$ cat config.mk
export PLATFORM = asap7
export DESIGN_NAME = unified_mem_arbiter
export DESIGN_NICKNAME = d
export VERILOG_FILES = /design/src/rtl/unified_mem_arbiter_pkg.sv /design/src/rtl/unified_mem_arbiter_sat_counter.sv /design/src/rtl/unified_mem_arbiter.sv
export SDC_FILE = /design/constraint.sdc
export NUM_CORES = 1
export LEC_CHECK = 0
export BUFFER_PORTS_ARGS = -buffer_cell BUFx4_ASAP7_75t_R
export CAP_MARGIN = 20
export CORE_UTILIZATION = 41
export CORNER = WC
export DETAILED_ROUTE_END_ITERATION = 8
export MAX_ROUTING_LAYER = M5
export PLACE_DENSITY = 0.69
export SKIP_LAST_GASP = 1
export SYNTH_ARGS = -nofsm -noshare
export SYNTH_HDL_FRONTEND = slang
export SYNTH_HIERARCHICAL = 1
export SYNTH_MINIMUM_KEEP_SIZE = 0
export SYNTH_SLANG_ARGS = --single-unit
$ cat constraint.sdc
# times in ps, capacitances in fF
create_clock -name clock -period 1110 [get_ports clock]
set_clock_uncertainty 20 [all_clocks]
set_input_delay 277.5 -clock clock [delete_from_list [all_inputs] [get_ports clock]]
set_output_delay 277.5 -clock clock [all_outputs]
set_load 2 [all_outputs]
$ cat src/rtl/unified_mem_arbiter_pkg.sv
// unified_mem_arbiter_pkg: shared owner encoding and default widths for the memory arbiter
package unified_mem_arbiter_pkg;

    typedef enum logic [1:0] {
        NONE  = 2'd0,
        IF_RD = 2'd1,
        D_RD  = 2'd2
    } owner_t;

    localparam int DEF_ADDR_WIDTH   = 8;
    localparam int DEF_DATA_WIDTH   = 32;
    localparam int DEF_STARVE_LIMIT = 4;
    localparam int STARVE_WIDTH     = 4;
    localparam int CONFLICT_WIDTH   = 16;

endpackage

$ cat src/rtl/unified_mem_arbiter_sat_counter.sv
// sat_counter: saturating up-counter with priority clear and synchronous active-low reset
module sat_counter #(
    parameter int WIDTH = 4
) (
    input  logic             clock,
    input  logic             clear,
    input  logic             inc,
    input  logic             clr,
    output logic [WIDTH-1:0] count
);

    // reset wins, then clear, then increment that sticks at all-ones
    always_ff @(posedge clock) begin
        if (!clear)
            count <= '0;
        else if (clr)
            count <= '0;
        else if (inc && !(&count))
            count <= count + 1'b1;
    end

endmodule

$ cat src/rtl/unified_mem_arbiter.sv
// unified_mem_arbiter: shares one single-port RAM between fetch and data ports with starvation guard
module unified_mem_arbiter
    import unified_mem_arbiter_pkg::*;
#(
    parameter int ADDR_WIDTH   = DEF_ADDR_WIDTH,
    parameter int DATA_WIDTH   = DEF_DATA_WIDTH,
    parameter int STARVE_LIMIT = DEF_STARVE_LIMIT
) (
    input  logic                  clock,
    input  logic                  clear,
    input  logic                  if_req,
    input  logic [ADDR_WIDTH-1:0] if_addr,
    output logic                  if_grant,
    output logic                  if_rvalid,
    output logic [DATA_WIDTH-1:0] if_rdata,
    input  logic                  d_req,
    input  logic                  d_we,
    input  logic [ADDR_WIDTH-1:0] d_addr,
    input  logic [DATA_WIDTH-1:0] d_wdata,
    output logic                  d_grant,
    output logic                  d_rvalid,
    output logic [DATA_WIDTH-1:0] d_rdata,
    output logic [ADDR_WIDTH-1:0] mem_addr,
    output logic [DATA_WIDTH-1:0] mem_din,
    output logic                  mem_wren,
    input  logic [DATA_WIDTH-1:0] mem_dout,
    output logic [15:0]           conflict_cnt
);

    owner_t                  owner, owner_next;
    logic [STARVE_WIDTH-1:0] starve_cnt;
    logic                    starve_hit;
    logic [DATA_WIDTH-1:0]   if_held, d_held;

    assign starve_hit = starve_cnt >= STARVE_WIDTH'(STARVE_LIMIT);

    // data wins ties unless fetch has waited long enough; all grants gated off during reset
    always_comb begin
        if_grant = clear && if_req && (!d_req || starve_hit);
        d_grant  = clear && d_req && !(if_req && starve_hit);
        mem_wren = d_grant && d_we;
        mem_addr = if_grant ? if_addr : d_grant ? d_addr : '0;
        mem_din  = d_grant ? d_wdata : '0;
    end

    // next owner of the read data returning one cycle after the grant
    always_comb begin
        owner_next = if_grant ? IF_RD : (d_grant && !d_we) ? D_RD : NONE;
    end

    // owner register drives the rvalid strobes
    always_ff @(posedge clock) begin
        if (!clear)
            owner <= NONE;
        else
            owner <= owner_next;
    end

    // hold the last delivered word per port so rdata stays stable between valids
    always_ff @(posedge clock) begin
        if (!clear) begin
            if_held <= '0;
            d_held  <= '0;
        end else begin
            if (owner == IF_RD)
                if_held <= mem_dout;
            if (owner == D_RD)
                d_held <= mem_dout;
        end
    end

    assign if_rvalid = owner == IF_RD;
    assign d_rvalid  = owner == D_RD;
    assign if_rdata  = if_rvalid ? mem_dout : if_held;
    assign d_rdata   = d_rvalid ? mem_dout : d_held;

    sat_counter #(.WIDTH(STARVE_WIDTH)) u_starve (
        .clock (clock),
        .clear (clear),
        .inc   (if_req && !if_grant),
        .clr   (!if_req || if_grant),
        .count (starve_cnt)
    );

    sat_counter #(.WIDTH(CONFLICT_WIDTH)) u_conflict (
        .clock (clock),
        .clear (clear),
        .inc   (if_req && d_req),
        .clr   (1'b0),
        .count (conflict_cnt)
    );

endmodule

==> flow_summary_export.csv, run 1 <==
group,metric,value,unit
logic_synthesis,ys_types,33,
grt,grt_max_degree,71,
cts,cts_setup_buffers,0,
place,gp_congestion,0.6811,
die,io_pins,210,
pwr,irDropWorstVdd,0.0004842,V
sta,setup_ws,192.3,ps
logic_synthesis,syn_nets,637,
logic_synthesis,yosysWarnings,34,
drt,vias,5387,
drt,drc,0,
sta,maxSlewViolCount,0,
place,place_hpwl,1222,um
cells_and_area,seq_area,25.14,um^2
sta,max-slew-margin-rel,14.23,%
sta,finalSetupTns,0,ps
die,core.rowCount,47,
die,die_h,15.00,um
logic_synthesis,syn_area_per_cell,0.1254,um^2
sta,tightest_slew,274.5,ps
pwr,power_switching,0.00003976,W
drt,ant_nets,0,
sta,finalSetupViolCount,0,
die,fp.dieW,15.00,um
cts,clockBufferDepth,2,
drt,drt_pass1_iterations,4,
cells_and_area,syn_to_final_growth,31.46,%
pwr,swShare,25.05,%
logic_synthesis,syn_area,69.24,um^2
cts,root_buffer,"BUFx4",
cts,cts_hold_buf,0,
place,portBuffers,209,
cts,clk_latency,95,ps
place,placed_area,89.05,um^2
cts,htree_levels,3,
drt,wire_per_inst,1.957,um
logic_synthesis,yosysSeqAreaShare,36.22,%
cells_and_area,num_antenna_cells,0,
pwr,p_int,0.0001174,W
critical_path,startpoint_type,"register",
cts,clk_pin_slew_worst_paths,40,ps
cells_and_area,fillCellCount,882,
logic_synthesis,ys_seq_elements,86,
drt,viasPerCell,6.570,
sta,period_minus_slack,917.7,ps
drt,drt_iter0_markers,123,
sta,rsz0062_at_grt,"false",
cells_and_area,drive_gt1_share,59.50,%
cells_and_area,finalInstanceArea,91.02,um^2
critical_path,crit_fanout,65,
sta,hold_violations,0,
logic_synthesis,syn_inst,552,
pwr,power.leakage,1534,nW
die,initial_core_util,42.10,%
pwr,power_frac_seq,48.0,%
critical_path,endpoint_kind,"output port",
job,maxCapViolCount,0,
cts,cts_tree,"built",
sta,finalCritPeriodShare,82.68,%
critical_path,cp.arrival,620,ps
place,place_ws,205.3,ps
sta,fmax,1.090,GHz
pwr,pwr-share-comb,21.4,%
status,status,"complete, no violations",
grt,grt_pass1_wl,2554,um
cells_and_area,fin_nets,806,
worst_hold_path,worstHoldPathType,"register to register",
drt,routed_wl,1605,um
cts,numCtsBuffers,9,
die,dieArea,224.9,um^2
grt,grt_remaining_overflow,0,
die,core_area,164.5,um^2
cts,cts_resized,0,
cells_and_area,multi_input_area,37.97,um^2
pwr,power.density,1744,nW/um^2
grt,track_usage,11.35,%
grt,grt_pass1_vias,5349,
critical_path,critPathRequiredTime,813,ps
critical_path,critPathKind,"register to output port",
pwr,clock_power_share,30.6,%
cts,cts_num_sinks,86,
[power by group through the flow]
stage / Combinational (W) / Sequential [W] / Clock [W]
floorplan: 0.0000202 / 0.0000785 / 0
detailed placement: 0.0000341 / 0.0000793 / 0
global route: 0.0000354 / 0.0000763 / 0.0000517
CTS: 0.0000342 / 0.0000762 / 0.0000497
global placement: 0.0000339 / 0.0000793 / 0
finish: 0.0000339 / 0.0000762 / 0.0000486
[critical path, stage by stage, from the launching register on]
cell and delay, ps:
DFFHQNx3 185, INVx4 146, AND3x1 82, OR2x2 34
BUFx4 36
[worst paths after layout]
| check | from | to | slack [ps] | cells after the start |
|---|---|---|---|---|
| min reg2reg | if_held[27] | if_held[27] | 85 | 2 |
| max | owner[1] | d_rdata[8] | 192 | 4 |
| min | if_held[27] | if_held[27] | 85 | 2 |
| max reg2reg | owner[1] | d_held[10] | 574 | 3 |
[Yosys cell counts]
library cell   n  area share [%]
OR2x2         65             8.2
TIELOx1        1           0.063
OR5x2          1            0.19
AND4x2         1            0.17
AOI21x1       65              11
DFFHQNx1      86              36
BUFx2         24             2.5
NAND2x1        4            0.51
OR4x2          4            0.67
AND3x4         1            0.29
AND3x1        70             8.8
INVx1         26             1.6
AND4x1         1            0.15
AO211x2        1            0.34
INVx2          4            0.34
OR4x1          3            0.44
INVx3          2            0.21
NOR2x1         3            0.38
OA21x2        66             9.7
XNOR2x1        6             1.5
BUFx3         25             3.2
AND2x4         1            0.21
BUFx6f         4            0.84
OA211x2        4            0.67
OAI21x1        5            0.84
AO21x1         6            0.76
OR3x1          9             1.1
OR5x1          3            0.51
NOR2x2         1            0.21
XNOR2x2        3            0.69
BUFx5          1            0.17
AO32x1         8             1.3
AND2x2        48             6.1
[layout by cell type, fill, tap and decap left out, types with 5 or more instances in the layout]
master / instances
AND2x2: 48
OA21x2: 66
OAI21x1: 5
AND3x1: 70
AO32x1: 8
AO21x1: 6
XNOR2x1: 6
OR3x1: 9
INVx1: 26
INVx3: 7
DFFHQNx1: 84
AOI21x1: 65
BUFx4: 218
OR2x2: 65
[routing by layer]
metal  share of wire, %  routed length, um  GRT usage, %  vias to the layer above
M7                    0                  0             -                        -
M1                    -                  -             -                     2185
M6                    0                  0             -                        0
M4                   14                231         6.081                       85
M2                   38                608         18.19                     2772
M3                   43                692         15.59                      345
M5                  4.5                 72         3.290                        0
[sequential cells by signal (all words and copies together), names as in the netlist]
signal / count
d_held: 32
if_held: 32
u_conflict/count: 16
u_starve/count: 4
owner: 2
[stage by stage]
stage	hold WS (ps)	std cells	total power, W	util [%]
6_report	84.83	820	0.0001587	55.35
5_1_grt	86.73	820	0.0001634	55.35
4_1_cts	85.62	820	0.0001601	55.35
3_5_place_dp	85.14	804	0.0001134	54.15
3_3_place_gp	84.91	804	0.0001132	54.15
2_1_floorplan	82.84	552	0.00009863	-
[logic make-up after synthesis]
logic type	Yosys count	share of synthesized area (%)
AO/OA/AOI/OAI	155	24.64
flip-flops	86	36.22
AND/OR/NAND/NOR	215	27.98
other	1	0.06317
XOR/XNOR	9	2.211
buffers and inverters	86	8.886
[area by class of cell]
class	count	area share [%]
Timing Repair Buffer	212	23.74
Clock buffer	12	1.842
Multi-Input combinational cell	379	41.71
Clock inverter	4	0.3204
Sequential cell	86	27.61
Inverter	32	1.714
Tap cell	94	3.011
Tie cell	1	0.04805
(Power assumes the default switching activity.)
==> run 2, diff against run 1 <==
Clock period 1110 ps to 935 ps, I/O delays scaled along.
==> flow_summary_export.csv, run 2 (synthesis gave the netlist of run 1 again) <==
group,metric,value,unit
drt,drc,0,
grt,grt_pass1_wl,2550,um
sta,period_minus_slack,860.8,ps
cts,root_buffer,"BUFx4",
cells_and_area,drive_gt1_share,59.62,%
cts,htree_levels,3,
worst_hold_path,min_from,"if_held[8]",
cts,cts_num_sinks,86,
sta,hold_violations,0,
die,dieArea,224.9,um^2
pwr,power_frac_seq,47.1,%
grt,grt_pass1_vias,5423,
job,maxCapViolCount,0,
die,io_pins,210,
cts,cts_tree,"built",
cells_and_area,final_cell_mix,"BUFx4 (218), DFFHQNx1 (84), AND3x1 (70), OA21x2 (66)",
die,core_area,164.5,um^2
place,place_hpwl,1205,um
cells_and_area,layout_commonest_cell,"BUFx4",
pwr,power.leakage,1543,nW
drt,ant_nets,0,
pwr,swShare,24.73,%
status,status,"complete, no violations",
critical_path,critPathRequiredTime,681,ps
cells_and_area,num_antenna_cells,0,
critical_path,cp.arrival,607,ps
sta,finalSetupTns,0,ps
critical_path,reg2reg_depth,4,
sta,finalCritPeriodShare,92.07,%
cts,clk_latency,95,ps
drt,vias,5358,
critical_path,endpoint_kind,"output port",
worst_hold_path,worstHoldPathType,"register to register",
die,initial_core_util,42.10,%
place,place_ws,169.3,ps
sta,whs,84.75,ps
cts,cts_resized,0,
critical_path,startpoint_type,"register",
place,portBuffers,209,
pwr,pwr-share-comb,21.3,%
cts,numCtsBuffers,9,
critical_path,r2r-start,"owner[1]",
critical_path,critPathKind,"register to output port",
drt,wire_per_inst,1.928,um
drt,drt_pass1_iterations,4,
grt,grt_remaining_overflow,0,
worst_hold_path,hold_end,"if_held[8]",
sta,fmax,1.162,GHz
worst_hold_path,hold_depth,2,
pwr,irDropWorstVdd,0.0006878,V
die,core.rowCount,47,
sta,finalSetupViolCount,0,
grt,grt_max_degree,66,
sta,rsz0062_at_grt,"false",
pwr,power.density,2089,nW/um^2
drt,routed_wl,1585,um
sta,maxSlewViolCount,0,
place,gp_congestion,0.6669,
cts,cts_setup_buffers,0,
sta,max-slew-margin-rel,15.99,%
cells_and_area,fin_nets,808,
drt,viasPerCell,6.518,
grt,track_usage,11.19,%
critical_path,r2r-end,"d_held[28]",
cells_and_area,reg_top3,"d_held: 32 flops, if_held: 32 flops, u_conflict/count: 16 flops",
die,die_h,15.00,um
cts,cts_hold_buf,0,
pwr,p_int,0.0001421,W
cts,clockBufferDepth,2,
cts,clk_pin_slew_worst_paths,38,ps
critical_path,crit_fanout,60,
cells_and_area,syn_to_final_growth,31.94,%
pwr,clock_power_share,31.6,%
sta,tightest_slew,268.8,ps
sta,setup_ws,74.17,ps
die,fp.dieW,15.00,um
pwr,power_switching,0.00004719,W
drt,drt_iter0_markers,148,
critical_path,r2r_slack,414,ps
==> run 2: per-layer routing <==
layer  wire length (um)  up-vias  global-route usage (%)
M1                    -     2191                       -
M4                  209       89                   5.591
M7                    0        -                       -
M2                  633     2724                   18.96
M3                  675      354                   15.17
M6                    0        0                       -
M5                   66        0                   2.781
==> run 2: worst max path at each step <==
stage	slack (ps)	start	cells after the start	end
finish	74	owner[1]	5	d_rdata[27]
floorplan	281	d_req	5	mem_addr[1]
detailed placement	169	clear	4	mem_addr[5]
global placement	174	clear	4	mem_addr[2]
global route	50	owner[1]	5	d_rdata[28]
CTS	75	owner[1]	5	d_rdata[28]
==> run 2: area by class of cell <==
type	count	area, um^2
Clock buffer	13	1.837
Clock inverter	3	0.2479
Fill cell	864	73.10
Inverter	32	1.560
Multi-Input combinational cell	379	37.97
Sequential cell	86	25.14
Tap cell	94	2.741
Tie cell	1	0.04374
Timing Repair Buffer	214	21.83
==> run 2: per-stage QoR <==
step | power, W | utilization (%) | cell area, um^2 | std cells
4_1_cts | 0.0001922 | 55.55 | 91.36 | 822
3_5_place_dp | 0.0001345 | 54.28 | 89.27 | 806
5_1_grt | 0.0001964 | 55.55 | 91.36 | 822
6_report | 0.0001909 | 55.55 | 91.36 | 822
2_1_floorplan | 0.0001169 | - | 69.24 | 552
3_3_place_gp | 0.0001342 | 54.28 | 89.27 | 806
==> run 2: power by group through the flow <==
| stage | Combinational [W] | Clock [W] | Sequential [W] |
|---|---|---|---|
| 3_3_place_gp | 0.0000407 | 0 | 0.0000935 |
| 4_1_cts | 0.0000410 | 0.0000613 | 0.0000899 |
| 5_1_grt | 0.0000425 | 0.0000640 | 0.0000899 |
| 6_report | 0.0000407 | 0.0000603 | 0.0000899 |
| 2_1_floorplan | 0.0000238 | 0 | 0.0000931 |
| 3_5_place_dp | 0.0000409 | 0 | 0.0000936 |
==> run 2: critical path: stages (launching register included) <==
cell and delay [ps]:
DFFHQNx3 170, INVx4 120, BUFx2 85, AND3x1 49, OR2x2 33, BUFx4 35
==> run 3, diff against run 2 <==
Settings changed: ABC_AREA from default to 1, CORE_UTILIZATION 41 to 52, PLACE_DENSITY 0.69 to 0.83.
==> flow_summary_export.csv, run 3 <==
group,metric,value,unit
critical_path,critical_path.cell_chain,"INVx4, NOR2x2, BUFx2, NAND2x1, NAND2x2, BUFx4",
cells_and_area,fin_nets,871,
place,dpl.cell_count,861,
sta,maxSlewViolCount,0,
drt,vias,5854,
sta,finalSetupTns,0,ps
sta,finalCritPeriodShare,91.39,%
grt,track_usage,14.20,%
cells_and_area,num_antenna_cells,0,
place,gp_congestion,0.6788,
status,status,"complete, no violations",
critical_path,cp.arrival,601,ps
sta,hold_violations,0,
drt,drt_iter0_markers,98,
critical_path,r2r_slack,434,ps
logic_synthesis,syn_area,73.45,um^2
critical_path,startpoint_type,"register",
cts,cts_hold_buf,0,
critical_path,endpoint_kind,"output port",
cts,clk_pin_slew_worst_paths,38,ps
grt,grt_pass1_vias,5785,
pwr,power.leakage,1430,nW
die,core.rowCount,43,
cts,root_buffer,"BUFx4",
drt,routed_wl,1705,um
pwr,total_power,0.0001793,W
cells_and_area,layout_commonest_cell,"BUFx4",
cells_and_area,reg_top3,"d_held: 32 flops, if_held: 32 flops, u_conflict/count: 16 flops",
critical_path,path_buf_inv,3,
die,fp.dieW,13.89,um
drt,drc,0,
job,maxCapViolCount,0,
cts,numCtsBuffers,9,
critical_path,path_delay_family,"buffers and inverters",
die,initial_core_util,53.50,%
cts,htree_levels,3,
drt,wire_per_inst,1.944,um
sta,whs,75.57,ps
grt,grt_max_degree,55,
cells_and_area,fillCellCount,726,
logic_synthesis,syn_nets,679,
die,die_h,13.89,um
drt,viasPerCell,6.675,
cells_and_area,drive_gt1_share,35.27,%
place,portBuffers,209,
drt,ant_nets,0,
logic_synthesis,yosysWarnings,34,
die,core_area,137.3,um^2
critical_path,critPathRequiredTime,681,ps
cells_and_area,final_cell_mix,"BUFx4 (218), NAND2x1 (158), AOI21x1 (84), DFFHQNx1 (84), AO21x1 (71)",
cts,cts_resized,0,
cts,clockBufferDepth,2,
grt,grt_pass1_wl,2716,um
pwr,irDropWorstVdd,0.0009311,V
drt,drt_pass1_iterations,4,
place,place_hpwl,1324,um
sta,tightest_slew,298.0,ps
logic_synthesis,syn_area_per_cell,0.1237,um^2
critical_path,slowest_stage,"DFFHQNx2",
cts,cts_setup_buffers,0,
cells_and_area,final_cells,877,
die,dieArea,192.8,um^2
cells_and_area,syn_to_final_growth,30.75,%
sta,max-slew-margin-rel,6.888,%
cts,cts_num_sinks,86,
sta,finalSetupViolCount,0,
critical_path,critPathKind,"register to output port",
pwr,power.density,1867,nW/um^2
cts,cts_tree,"built",
critical_path,crit_fanout,33,
cts,clk_latency,95,ps
sta,rsz0062_at_grt,"false",
logic_synthesis,syn_inst,594,
grt,grt_remaining_overflow,0,
sta,setup_ws,80.47,ps
sta,fmax,1.170,GHz
sta,period_minus_slack,854.5,ps
worst_hold_path,worstHoldPathType,"register to register",
place,place_ws,129.8,ps
die,io_pins,210,
critical_path,crit_path_max_incr_delay,119,ps
run 3: cell types whose count changed in the layout (fill, tap and decap cells not counted), moves of 10 or more:
cell | previous run | this run
NAND2x1 | 4 | 158
AND2x2 | 48 | 11
AOI21x1 | 65 | 84
AND3x1 | 70 | 34
OR2x2 | 65 | 0
NOR2x1 | 3 | 30
AO21x1 | 6 | 71
OA21x2 | 66 | 4
NAND2x2 | 0 | 10
run 3: layer usage:
metal | wire length [um] | vias up | global-route usage (%)
M1 | - | 2315 | -
M2 | 617 | 3047 | 22.50
M3 | 762 | 408 | 20.20
M4 | 259 | 84 | 7.222
M5 | 65 | 0 | 3.874
M6 | 0 | 0 | -
M7 | 0 | - | -
run 3: cell type report:
cell class                 count  area (um^2)  area share, %
sequential                    86        25.11          26.14
clock buffer                  13        1.298          1.351
clock inverter                 3       0.2187         0.2277
tie                            1      0.04374        0.04554
inverter                      37        1.852          1.928
multi-input combinational    436        43.19          44.97
timing repair buffer         215        21.83          22.73
tap                           86        2.508          2.611
run 3: final timing paths:
kind	startpoint	end	cells past startpoint
setup / recovery	owner[1]	if_rdata[7]	6
hold / removal	d_held[6]	d_held[6]	2
setup reg to reg	owner[1]	if_held[7]	5
hold reg to reg	d_held[6]	d_held[6]	2
run 3: per-stage QoR:
| step | cell area [um^2] | utilization [%] |
|---|---|---|
| 2_1_floorplan | 73.45 | - |
| 3_3_place_gp | 94.52 | 68.84 |
| 3_5_place_dp | 94.52 | 68.84 |
| 4_1_cts | 96.04 | 69.95 |
| 5_1_grt | 96.04 | 69.95 |
| 6_report | 96.04 | 69.95 |
run 3: worst reg2reg max path, delay by kind of cell, from the launching register on:
kind                   cells  stage delay (ps)
AO/OA/AOI/OAI              1               27
flip-flops                 1              119
AND/OR/NAND/NOR            2              156
buffers and inverters      2              171
run 3: report_power, final:
part,switching (W),internal (W)
logic,0.0000202,0.0000208
clock network,0.0000283,0.0000193
registers,0.000000806,0.0000884
